File: config.mk
export PLATFORM = ihp-sg13g2
export DESIGN_NAME = temporal_decoder
export DESIGN_NICKNAME = d
export VERILOG_FILES = /design/src/rtl/temporal_decoder.sv
export SDC_FILE = /design/constraint.sdc
export NUM_CORES = 1
export LEC_CHECK = 0
export BUFFER_PORTS_ARGS = -buffer_cell sg13g2_buf_2
export CORE_AREA = 18 18 81 84
export DETAILED_ROUTE_END_ITERATION = 12
export DIE_AREA = 0 0 99 102
export HOLD_SLACK_MARGIN = 0.02
export MAX_ROUTING_LAYER = Metal4
export PLACE_DENSITY = 0.48
export REMOVE_ABC_BUFFERS = 1
export SLEW_MARGIN = 10
export SYNTH_ARGS = -nofsm -noshare
export SYNTH_HDL_FRONTEND = slang
export SYNTH_SLANG_ARGS = --single-unit
File: constraint.sdc
create_clock -name aclk -period 0.85 [get_ports aclk]
set_clock_uncertainty 0.15 [all_clocks]
set_input_delay 0.0425 -clock aclk [delete_from_list [all_inputs] [get_ports aclk]]
set_output_delay 0.0425 -clock aclk [all_outputs]
set_load 0.01 [all_outputs]
File: src/rtl/temporal_decoder.sv
// temporal_decoder
//   Converts a race-logic spike into a binary arrival time. A gamma window is
//   opened by gamma_start. The block then counts aclk ticks until a rising
//   transition appears on spike_in, which is the q output of the upstream
//   exclusive_min stage. The tick count is presented on a valid/ready port.
//   If no rising transition arrives within WINDOW ticks, the infinity code
//   (WINDOW, with out_none=1) is presented instead.
//
// Ports
//   aclk        in   single clock
//   grst        in   asynchronous active-low reset
//   gamma_start in   one-cycle pulse, opens (or restarts) a window
//   spike_in    in   level from upstream q; only 0->1 transitions count
//   out_time    out  arrival tick, or WINDOW when no spike arrived
//   out_none    out  high alongside out_valid when no spike arrived
//   out_valid   out  result available
//   out_ready   in   consumer accepts the result
//   overrun     out  sticky; a held result was replaced before acceptance
//
// All outputs come straight from flops.
module temporal_decoder #(
  parameter int CNT_W  = 4,
  parameter int WINDOW = 15
) (
  input  logic             aclk,
  input  logic             grst,
  input  logic             gamma_start,
  input  logic             spike_in,
  output logic [CNT_W-1:0] out_time,
  output logic             out_none,
  output logic             out_valid,
  input  logic             out_ready,
  output logic             overrun
);

  // Reject window lengths that cannot be encoded or that leave no tick for a spike.
  if ((WINDOW < 2) || (WINDOW > ((2 ** CNT_W) - 1))) begin : g_bad_window
    $error("temporal_decoder: WINDOW out of range for CNT_W");
  end

  localparam logic [CNT_W-1:0] CNT_ZERO = {CNT_W{1'b0}};
  localparam logic [CNT_W-1:0] CNT_INF  = CNT_W'(WINDOW);
  localparam logic [CNT_W-1:0] CNT_LAST = CNT_W'(WINDOW - 1);

  typedef enum logic [1:0] {
    IDLE  = 2'd0,
    COUNT = 2'd1,
    HOLD  = 2'd2
  } state_t;

  // Increment that cannot pass the last tick of the window.
  function automatic logic [CNT_W-1:0] count_inc(input logic [CNT_W-1:0] value);
    logic [CNT_W-1:0] result;
    if (value < CNT_LAST) begin
      result = value + {{(CNT_W-1){1'b0}}, 1'b1};
    end else begin
      result = CNT_LAST;
    end
    return result;
  endfunction

  state_t           state_r;
  state_t           state_nx_s;
  logic [CNT_W-1:0] count_r;
  logic [CNT_W-1:0] count_nx_s;
  logic             spike_prev_r;
  logic             spike_prev_nx_s;
  logic [CNT_W-1:0] time_r;
  logic [CNT_W-1:0] time_nx_s;
  logic             none_r;
  logic             none_nx_s;
  logic             valid_r;
  logic             overrun_r;
  logic             overrun_nx_s;
  logic             edge_s;

  // A rising transition is the current level high with the previous sample low.
  assign edge_s = spike_in & ~spike_prev_r;

  // Next-state and next-result logic for the IDLE/COUNT/HOLD sequence.
  always_comb begin
    state_nx_s      = state_r;
    count_nx_s      = count_r;
    spike_prev_nx_s = spike_prev_r;
    time_nx_s       = time_r;
    none_nx_s       = none_r;
    overrun_nx_s    = overrun_r;

    case (state_r)
      IDLE: begin
        // spike_in is ignored here; only the window opening samples it, so a
        // level that is already high is not mistaken for an edge.
        if (gamma_start) begin
          state_nx_s      = COUNT;
          count_nx_s      = CNT_ZERO;
          spike_prev_nx_s = spike_in;
        end else begin
          state_nx_s = IDLE;
        end
      end

      COUNT: begin
        spike_prev_nx_s = spike_in;
        if (gamma_start) begin
          // Restart wins over an edge seen on the same cycle.
          state_nx_s = COUNT;
          count_nx_s = CNT_ZERO;
        end else if (edge_s) begin
          state_nx_s = HOLD;
          time_nx_s  = count_r;
          none_nx_s  = 1'b0;
        end else if (count_r == CNT_LAST) begin
          state_nx_s = HOLD;
          time_nx_s  = CNT_INF;
          none_nx_s  = 1'b1;
        end else begin
          count_nx_s = count_inc(count_r);
        end
      end

      HOLD: begin
        if (gamma_start) begin
          // A transfer on this same edge counts as accepted, so only an
          // unaccepted result raises overrun.
          state_nx_s      = COUNT;
          count_nx_s      = CNT_ZERO;
          spike_prev_nx_s = spike_in;
          overrun_nx_s    = overrun_r | ~out_ready;
        end else if (out_ready) begin
          state_nx_s = IDLE;
        end else begin
          state_nx_s = HOLD;
        end
      end

      default: begin
        state_nx_s      = IDLE;
        count_nx_s      = CNT_ZERO;
        spike_prev_nx_s = 1'b0;
      end
    endcase
  end

  // State, counter and registered outputs. out_valid is derived from the next
  // state, so it reads high exactly while the machine sits in HOLD.
  always_ff @(posedge aclk or negedge grst) begin
    if (!grst) begin
      state_r      <= IDLE;
      count_r      <= CNT_ZERO;
      spike_prev_r <= 1'b0;
      time_r       <= CNT_ZERO;
      none_r       <= 1'b0;
      valid_r      <= 1'b0;
      overrun_r    <= 1'b0;
    end else begin
      state_r      <= state_nx_s;
      count_r      <= count_nx_s;
      spike_prev_r <= spike_prev_nx_s;
      time_r       <= time_nx_s;
      none_r       <= none_nx_s;
      valid_r      <= (state_nx_s == HOLD);
      overrun_r    <= overrun_nx_s;
    end
  end

  assign out_time  = time_r;
  assign out_none  = none_r;
  assign out_valid = valid_r;
  assign overrun   = overrun_r;

endmodule
; After elaboration in Yosys (flattened, before gate mapping)
; Cells that the tools add are included.
[word_totals]
word_cells = 46
register_bits = 14
out_inout_bits = 7
[classes]
n_mux = 19
reduce_logical = 6
addsub = 1
magnitude_cmp = 1
bitwise = 5
eq_ne = 7
[op_table]
columns = operator, n
row1 = $mux W4, 7
row2 = $mux W2, 5
row3 = $pmux W4 S2, 1
row4 = $ne A3 B3 Y1 const B, 2
row5 = $pmux W2 S3, 1
row6 = $reduce_and A3 Y1, 2
row7 = $add A4 B1 Y4 const B, 1
row8 = $eq A2 B2 Y1 const B, 2
row9 = $eq A4 B4 Y1 const B, 1
row10 = $lt A4 B4 Y1 const B, 1
row11 = $mux W1, 4
row12 = $not A1 Y1, 3
row13 = $eq A2 B1 Y1 const B, 1
row14 = $logic_not A2 Y1, 1
row15 = $ne A2 B1 Y1 const B, 1
row16 = $pmux W1 S2, 1
row17 = $reduce_and A2 Y1, 1
row18 = $reduce_bool A2 Y1, 1
row19 = $reduce_or A2 Y1, 1
row20 = $and A1 B1 Y1, 1
row21 = $or A1 B1 Y1, 1

; Logic depth before layout (Yosys ltp)
; Gate-level depths: netlist of run 1.
[logic_depth]
depth_word = 6
ltp_mapped = 4

; Worst setup path before layout of run 1
; Ideal clock, no wire load.
[synth_timing]
path_kind = reg-to-reg
start = reg state_r[0]
end = reg count_r[2]
path_slack_ns = -0.040
path_stages_with_launch = 4
n_path_buf = 0
synth_period_minus_slack_ns = 0.890
setup_ns = 0.138
arrival_ns = 0.601
required_time_ns = 0.562
path_cell_list = dfrbpq_1 -> or2_2 -> nand4_1 -> a221oi_1
[synth_between]
elab_chain_len = 4
[synth_lines]
columns = item, line
row1 = from (decl), 62  ; state_t state_r;
row2 = from (signal assigned), 156  ; state_r <= state_nx_s;
row3 = $eq A2 B2 Y1 / $logic_not A2 Y1 (equally long branches), 89  ; case (state_r)
row4 = $reduce_or A2 Y1 (no line), --
row5 = $ne A2 B1 Y1 (no line), --
row6 = $reduce_and A3 Y1 (no line), --
row7 = to (signal assigned), 157  ; count_r <= count_nx_s;
row8 = to (decl), 64  ; logic [CNT_W-1:0] count_r;
; Several ways; a longest one is shown, not always the timed one.
; A chain may end at the register's enable or synchronous reset.

; Worst setup path after layout of run 1
[layout_timing]
start = reg spike_prev_r
end = reg time_r[1] (netlist: out_time[1])
[layout_between]
elab_chain_len = 4
[layout_lines]
columns = item, line
row1 = from (decl), 66  ; logic spike_prev_r;
row2 = from (signal assigned), 158  ; spike_prev_r <= spike_prev_nx_s;
row3 = $not A1 Y1 *, 78  ; assign edge_s = spike_in & ~spike_prev_r;
row4 = $and A1 B1 Y1 *, 78
row5 = $reduce_bool A2 Y1 (no line), --
row6 = $reduce_and A3 Y1 (no line), --
row7 = to (signal assigned), 159  ; time_r <= time_nx_s;
row8 = to (decl), 68  ; logic [CNT_W-1:0] time_r;
; Every way passes the cells marked *; elsewhere a longest branch is shown, timed or not.

==> metrics, run 1 <==
Synth top area share=51.5%; vias in the first global route=674; Seq/Total Area, Yosys=51.5%; Switch Pwr=366 uW; DR vias/cell=5.56; wire length on Metal3=1140 microns; Starting Density=30.9%; DRT Pass-1 Iters=4; Num CTS Buffers=3; core area=0.00401 sq mm; Setup TNS=-0.634 ns; antenna viol nets, final=0; initial DRC count=29; routed wire length=2530 microns; post-synth top area cell=dfrbpq_1; Root Buffer=buf_2; Seq cells post-synth=13; Mapped Area=around 0.0012 sq mm; status=finished with violations; pins over their fanout limit=0; GP Congestion=0.579; Req. time, crit path=0.74 ns; Metal4 wire length=64 microns; largest fanout on the critical path=5; final worst-path cycle share=109%; Power Dens Cells=about 940 mW/mm^2; die height=102 microns; first-pass GRT wire length=4080 microns; initial antenna violation count=0; overall power=1610 uW; part of the power in combinational logic=roughly 24%; crit path time final=0.926 ns; Seq pwr share=63.4%; Hold WS=0.00592 ns; Cells after Synth=75; share of cells above drive strength 1=31.1%; Clock transition at path regs=0.08 ns; Startpoint Class=flop; headroom to the max-slew limit=a little over 90%; Metal2 WL=1320 microns; Min-Delay Path Class=primary input to flop; final count of pins violating max slew=0; RSZ-0062 raised after global routing=true; worst-margin pin slew=0.185 ns; Setup violations, final=10; MaxCap Viol Count=0; Leak=approximately 0.15 uW; CP arrival=between 0.8 and 0.9 ns; tapcells inserted=0; hpwl dp=1860 microns; grt total ovfl=0; Avg WL per Cell=roughly 21 microns; die area=0.0101 sq mm; Pint=1240 uW; Clock Tree Buf Depth=2; Rows=17; setup ws final=-0.0760 ns; FMAX=1080 MHz; ant diodes=0; Final Hold Vio Count=0; Clk pwr share=12.4%; top post-synthesis cells by area=dfrbpq_1 51%, a221oi_1 8.2%, a21oi_1 5.1%; CTS tree=built; largest net degree at the start of global routing=9; failing checks=setup timing; Clk Latency, worst-skew pair=0.18 ns; number of remaining DRC errors=0; Yosys cell types=23; Layout area overhead=38.0%; maximum vdd drop=5.71 mV; NumNets Final=125; Die X=99 microns; Mean Syn Cell Area=16.5 sq um; GRT Overall Usage=5.08%; crit path kind=flop to flop; crit path capture type=flop; switch share=22.8%; Ys Warns=1; Clock Sinks=13; H-tree levels=1; Vias=662; IO buf count=11; # IOs=12
synth_stat cells (all sizes together):
library cell  instances
dfrbpq               13
inv                  11
a21oi                 9
a221oi                7
nand2                 7
o21ai                 5
nor3                  3
or2                   3
a21o                  2
and2                  2
buf                   2
nand2b                2
nand3                 2
nor4                  2
and3                  1
nand4                 1
nor2                  1
nor2b                 1
or4                   1
sequential cells by signal, indices dropped and copies added (netlist names):
register,cells
state_r,2
out_none,1
out_time,4
spike_prev_r,1
count_r,4
overrun,1
final timing paths:
kind / cells after the start / startpoint / to / slack [ns]
min in group asynchronous: 2 / grst / spike_prev_r / 0.31
max in group asynchronous: 3 / grst / out_time[3] / 0.06
hold / removal: 4 / gamma_start / state_r[1] / 0.006
setup reg to reg: 3 / spike_prev_r / out_time[1] / -0.08
hold reg to reg: 2 / out_time[3] / out_time[3] / 0.16
setup / recovery: 3 / spike_prev_r / out_time[1] / -0.08
final cells by class:
cell class / count / area, sq um
fill: 252 / 2300
sequential: 13 / 646
multi-input combinational: 49 / 550
timing repair buffer: 42 / 419
inverter: 11 / 59.9
clock buffer: 3 / 27.2
clock inverter: 1 / 5.44
critical path, cell delays in order (launching register included):
cell	delay (ns)
dfrbpq_2	0.21
nand2b_2	0.13
nor3_2	0.19
a221oi_1	0.11
power by group through the flow:
stage | logic [uW] | registers [uW] | clock network (uW)
6_report | 387 | 1020 | 200
5_1_grt | 432 | 1030 | 230
4_1_cts | 357 | 1010 | 205
3_5_place_dp | 342 | 1030 | 0
3_3_place_gp | 343 | 1030 | 0
2_1_floorplan | 139 | 1050 | 0
cells in the final DEF (no fill, tap or decap), types with 3 or more instances in the layout:
cell and instances:
o21ai_1 5, buf_2 17, dlygate4sd3_1 3, inv_1 12
a21oi_1 7, nand2_1 6, buf_1 19, a221oi_1 7
dfrbpq_2 5, dfrbpq_1 8
through the flow:
| step | cells | instance area, sq um | utilization, % | setup WS (ns) |
|---|---|---|---|---|
| after detailed placement | 109 | 1510 | 37.6 | -0.0861 |
| after global placement | 109 | 1510 | 37.6 | -0.0751 |
| after CTS | 119 | 1640 | 41.0 | -0.110 |
| after global routing | 119 | 1710 | 42.6 | -0.129 |
| final | 119 | 1710 | 42.6 | -0.0760 |
| after floorplan | 73 | 1210 | - | -0.161 |
logic make-up after synthesis:
family          count (synthesis)  synth area share [%]
compound gates                 23                  21.4
buf+inv                        13                  7.33
flops                          13                  51.5
simple gates                   26                  19.8
routing by layer:
metal	part of all wire, %	track usage (%)	up-vias
Metal2	52	8.46	286
Metal3	45	6.43	10
Metal1	-	-	366
Metal5	0	-	-
Metal4	2.5	0	0
repair_timing:
action	CTS	global route
setup buffers	1	1
pin swaps	4	9
hold buffers	5	0
setup endpoints to repair	13	14
resized for setup	3	16
endpoints found under the hold margin	9	0
No activity file was read; power rests on OpenSTA's default activity.
==> inputs of run 2 (changes only) <==
PLACE_DENSITY = 0.53   (was 0.48)
==> metrics, run 2 (same netlist as run 1, synthesis figures left out) <==
core area=~0.004 sq mm; share of cells above drive strength 1=28.1%; Clk Latency, worst-skew pair=around 0.17 ns; Num CTS Buffers=3; Vias=between 700 and 800; failing checks=setup timing; FMAX=1050 MHz; Startpoint Class=flop; DRT Pass-1 Iters=4; crit path kind=flop to flop; Layout area overhead=34.5%; hpwl dp=around 1900 microns; Leak=approximately 0.16 uW; Avg WL per Cell=22.5 microns; grt total ovfl=0; Rows=17; # IOs=12; Min-Delay Path Class=primary input to flop; commonest non-fill, non-tap cell in the layout=buf_1; Starting Density=between 30 and 40%; Clock Tree Buf Depth=2; Non-Filler Instances=121; GRT Overall Usage=~5.5%; ant diodes=0; die area=approximately 0.010 sq mm; routed wire length=2730 microns; number of remaining DRC errors=0; overall power=1600 uW; Clock transition at path regs=0.08 ns; initial DRC count=between 70 and 80; RSZ-0062 raised after global routing=true; status=finished with violations; first-pass GRT wire length=4490 microns; initial antenna violation count=0; Setup TNS=-0.771 ns; Root Buffer=buf_2; final count of pins violating max slew=0; Power Dens Cells=about 960 mW/mm^2; CTS tree=built; crit path time final=~0.95 ns; tapcells inserted=0; Final Hold Vio Count=0; largest net degree at the start of global routing=9; Clock Sinks=13; setup ws final=-0.103 ns; final worst-path cycle share=112%; most frequent cells in the layout=23 x buf_1, 19 x buf_2, 11 x inv_1, 9 x dfrbpq_1; IO buf count=11; MaxCap Viol Count=0; Fillers=251; NumNets Final=127; worst-margin pin slew=0.167 ns; headroom to the max-slew limit=93.4%; reg2reg setup slack=-0.10 ns; antenna viol nets, final=0; maximum vdd drop=4.35 mV; crit path capture type=flop; DR vias/cell=5.87; largest fanout on the critical path=5; H-tree levels=1; Die X=99 microns; pins over their fanout limit=0; CP arrival=0.85 ns; Cell Count Post-Placement=106; die height=102 microns; Setup violations, final=12; GP Congestion=0.572; vias in the first global route=737; Req. time, crit path=between 0.7 and 0.8 ns
## run 2: worst max-delay path: stages, from the launching register on
cell and delay [ns]:
dfrbpq_2 0.24, or2_2 0.10, nand4_1 0.14, buf_1 0.10
o21ai_1 0.09
## run 2: per-layer routing
metal	wire [microns]	share of wire [%]	up-vias	track usage (%)
Metal5	0	0	-	-
Metal3	1140	42	16	6.58
Metal1	-	-	368	-
Metal2	1540	56	326	9.69
Metal4	50	1.8	0	0
## run 2: repair_timing
item,CTS,global route
cloned,0,0
pin swaps,9,13
setup endpoints to repair,12,14
endpoints found under the hold margin,10,0
setup buffers,6,4
resized for setup,1,14
hold buffers,4,0
## run 2: cell type report
class,count,area [sq um],share of cell area [%]
clock buffers,3,27.2,1.64
clock inverters,1,5.44,0.327
inverters,11,61.7,3.71
multi-input cells,49,535,32.2
flip-flops and latches,13,644,38.7
repair buffers,44,390,23.4
## run 2: worst paths after layout
kind | startpoint | endpoint | depth (start not counted)
min in group asynchronous | grst | state_r[1] | 2
max | state_r[0] | count_r[3] | 4
max reg2reg | state_r[0] | count_r[3] | 4
max in group asynchronous | grst | out_time[1] | 3
min reg2reg | overrun | overrun | 1
min | gamma_start | count_r[1] | 4
## run 2: per-stage QoR
stage / instance area [sq um] / hold slack [ns] / util (%) / worst slack, ns
2_1_floorplan: 1210 / -0.0119 / - / -0.161
3_3_place_gp: 1470 / 0.114 / 36.7 / -0.125
3_5_place_dp: 1470 / 0.116 / 36.7 / -0.116
4_1_cts: 1620 / 0.0155 / 40.4 / -0.107
5_1_grt: 1660 / 0.0270 / 41.5 / -0.160
6_report: 1660 / 0.00733 / 41.5 / -0.103
## run 2: power breakdown
group	total [uW]	switching (uW)	internal, uW
registers	1020	51.3	968
logic	376	195	182
clock network	203	129	74.7
==> inputs of run 3 (changes only) <==
SETUP_SLACK_MARGIN = 0.3   (was default)
==> metrics, run 3 (same netlist as run 1, synthesis figures left out) <==
Place WS=-0.116 ns; Reg-to-Reg Start=state_r[0]; min-delay src=out_ready; pins over their fanout limit=0; antenna viol nets, final=0; reg2reg setup slack=-0.12 ns; Reg-to-Reg End=count_r[2]; GRT Overall Usage=5.47%; Setup violations, final=13; largest net degree at the start of global routing=9; failing checks=hold timing, setup timing; Final Hold Vio Count=9; Hold Path Sink=overrun; worst r2r path cells=3; DRT Pass-1 Iters=4; headroom to the max-slew limit=92.1%; Slowest-stage cell, CP=dfrbpq_2; H-tree levels=1; final instance area=around 0.0017 sq mm; Power Dens Cells=between 900 and 1000 mW/mm^2; Avg WL per Cell=approximately 23 microns; commonest non-fill, non-tap cell in the layout=buf_1; CTS tree=built; Clock transition at path regs=0.09 ns; Layout area overhead=40.5%; Clock Tree Buf Depth=2; FMAX=1030 MHz; MaxCap Viol Count=0; DR vias/cell=5.93; Clk Latency, worst-skew pair=between 0.15 and 0.2 ns; Vias=718; die area=about 0.010 sq mm; maximum vdd drop=6.60 mV; Hold Path Stages=3; worst-margin pin slew=0.199 ns; final worst-path cycle share=114%; routed wire length=2820 microns; RSZ-0062 raised after global routing=true; # IOs=12; crit path kind=flop to flop; Starting Density=30.9%; largest fanout on the critical path=5; first-pass GRT wire length=4460 microns; tapcells inserted=0; status=finished with violations; Post-Place Cell Area=about 0.0015 sq mm; most frequent cells in the layout=25 x buf_1, 16 x buf_2, 10 x inv_1, 7 x a221oi_1, 7 x dfrbpq_2; Clock Sinks=13; Max stage delay on crit path=0.24 ns; crit path capture type=flop; GP Congestion=0.572; final count of pins violating max slew=0; ant diodes=0; Leak=0.153 uW; initial antenna violation count=0; setup ws final=-0.121 ns; Hold WS=-0.0685 ns; hpwl dp=1940 microns; Min-Delay Path Class=primary input to flop; Req. time, crit path=0.73 ns; Startpoint Class=flop; core area=0.00401 sq mm; vias in the first global route=737; die height=around 100 microns; Rows=17; number of remaining DRC errors=0; critical path, cell by cell=or2_2, nand4_1, a221oi_1; crit path time final=0.971 ns; share of cells above drive strength 1=36.4%; CP arrival=0.85 ns; initial DRC count=between 50 and 60; Root Buffer=buf_2; fin util=43.3%; Num CTS Buffers=3; grt total ovfl=0; NumNets Final=127; IO buf count=11; Die X=approximately 99 microns
## run 3: changes by cell type in the layout (fill, tap and decap cells not counted), moves of 2 or more
cell           change
a21oi_1            -2
a21oi_2            +2
buf_1              +2
buf_2              -3
buf_8              +5
dfrbpq_1           -3
dfrbpq_2           +3
dlygate4sd3_1      -3
## run 3: metal layers
metal,GRT usage (%),vias up,wire (microns)
Metal1,-,372,-
Metal4,0,0,17
Metal2,9.50,336,1590
Metal3,6.61,10,1210
Metal5,-,-,0
## run 3: power breakdown
part,switching [uW],internal (uW),total [uW]
Sequential,61.4,974,1040
Combinational,215,258,473
Clock,134,74.9,209
Total,410,1310,1720
## run 3: worst max-delay path: cells and delay by family, from the launching register on
| family | cells | cell delay [ns] |
|---|---|---|
| flip-flops | 1 | 0.24 |
| AO/OA/AOI/OAI | 1 | 0.18 |
| AND/OR/NAND/NOR | 2 | 0.25 |
## run 3: per-stage QoR
step	TNS [ns]	total power, uW	instances	hold slack [ns]
2_1_floorplan	-0.767	1190	73	-0.0119
3_3_place_gp	-0.827	1350	106	0.114
3_5_place_dp	-0.866	1360	106	0.116
4_1_cts	-0.999	1630	116	-0.0778
5_1_grt	-1.65	1790	121	-0.0741
6_report	-1.07	1720	121	-0.0685
## run 3: how the worst max path moves through the flow
stage,cells past startpoint,to,from,slack (ns)
after global routing,6,out_none,spike_prev_r,-0.17
after floorplan,3,count_r[2],state_r[0],-0.16
after CTS,3,count_r[2],spike_prev_r,-0.11
after detailed placement,3,count_r[2],state_r[0],-0.12
after global placement,4,count_r[3],state_r[0],-0.12
final,3,count_r[2],state_r[0],-0.12
## run 3: what timing repair did
item | in CTS | in global routing
pin swaps | 9 | 12
gates resized for setup | 9 | 21
setup buffers | 6 | 5
setup endpoints to repair | 20 | 20
cloned | 0 | 0
hold endpoints to repair | 10 | 9
## run 3: final cells by class
| cell class | instances | area [sq um] |
|---|---|---|
| Clock inverter | 1 | 5.44 |
| Fill cell | 247 | 2270 |
| Clock buffer | 3 | 27.2 |
| Timing Repair Buffer | 44 | 432 |
| Inverter | 11 | 63.5 |
| Multi-Input combinational cell | 49 | 561 |
| Sequential cell | 13 | 650 |
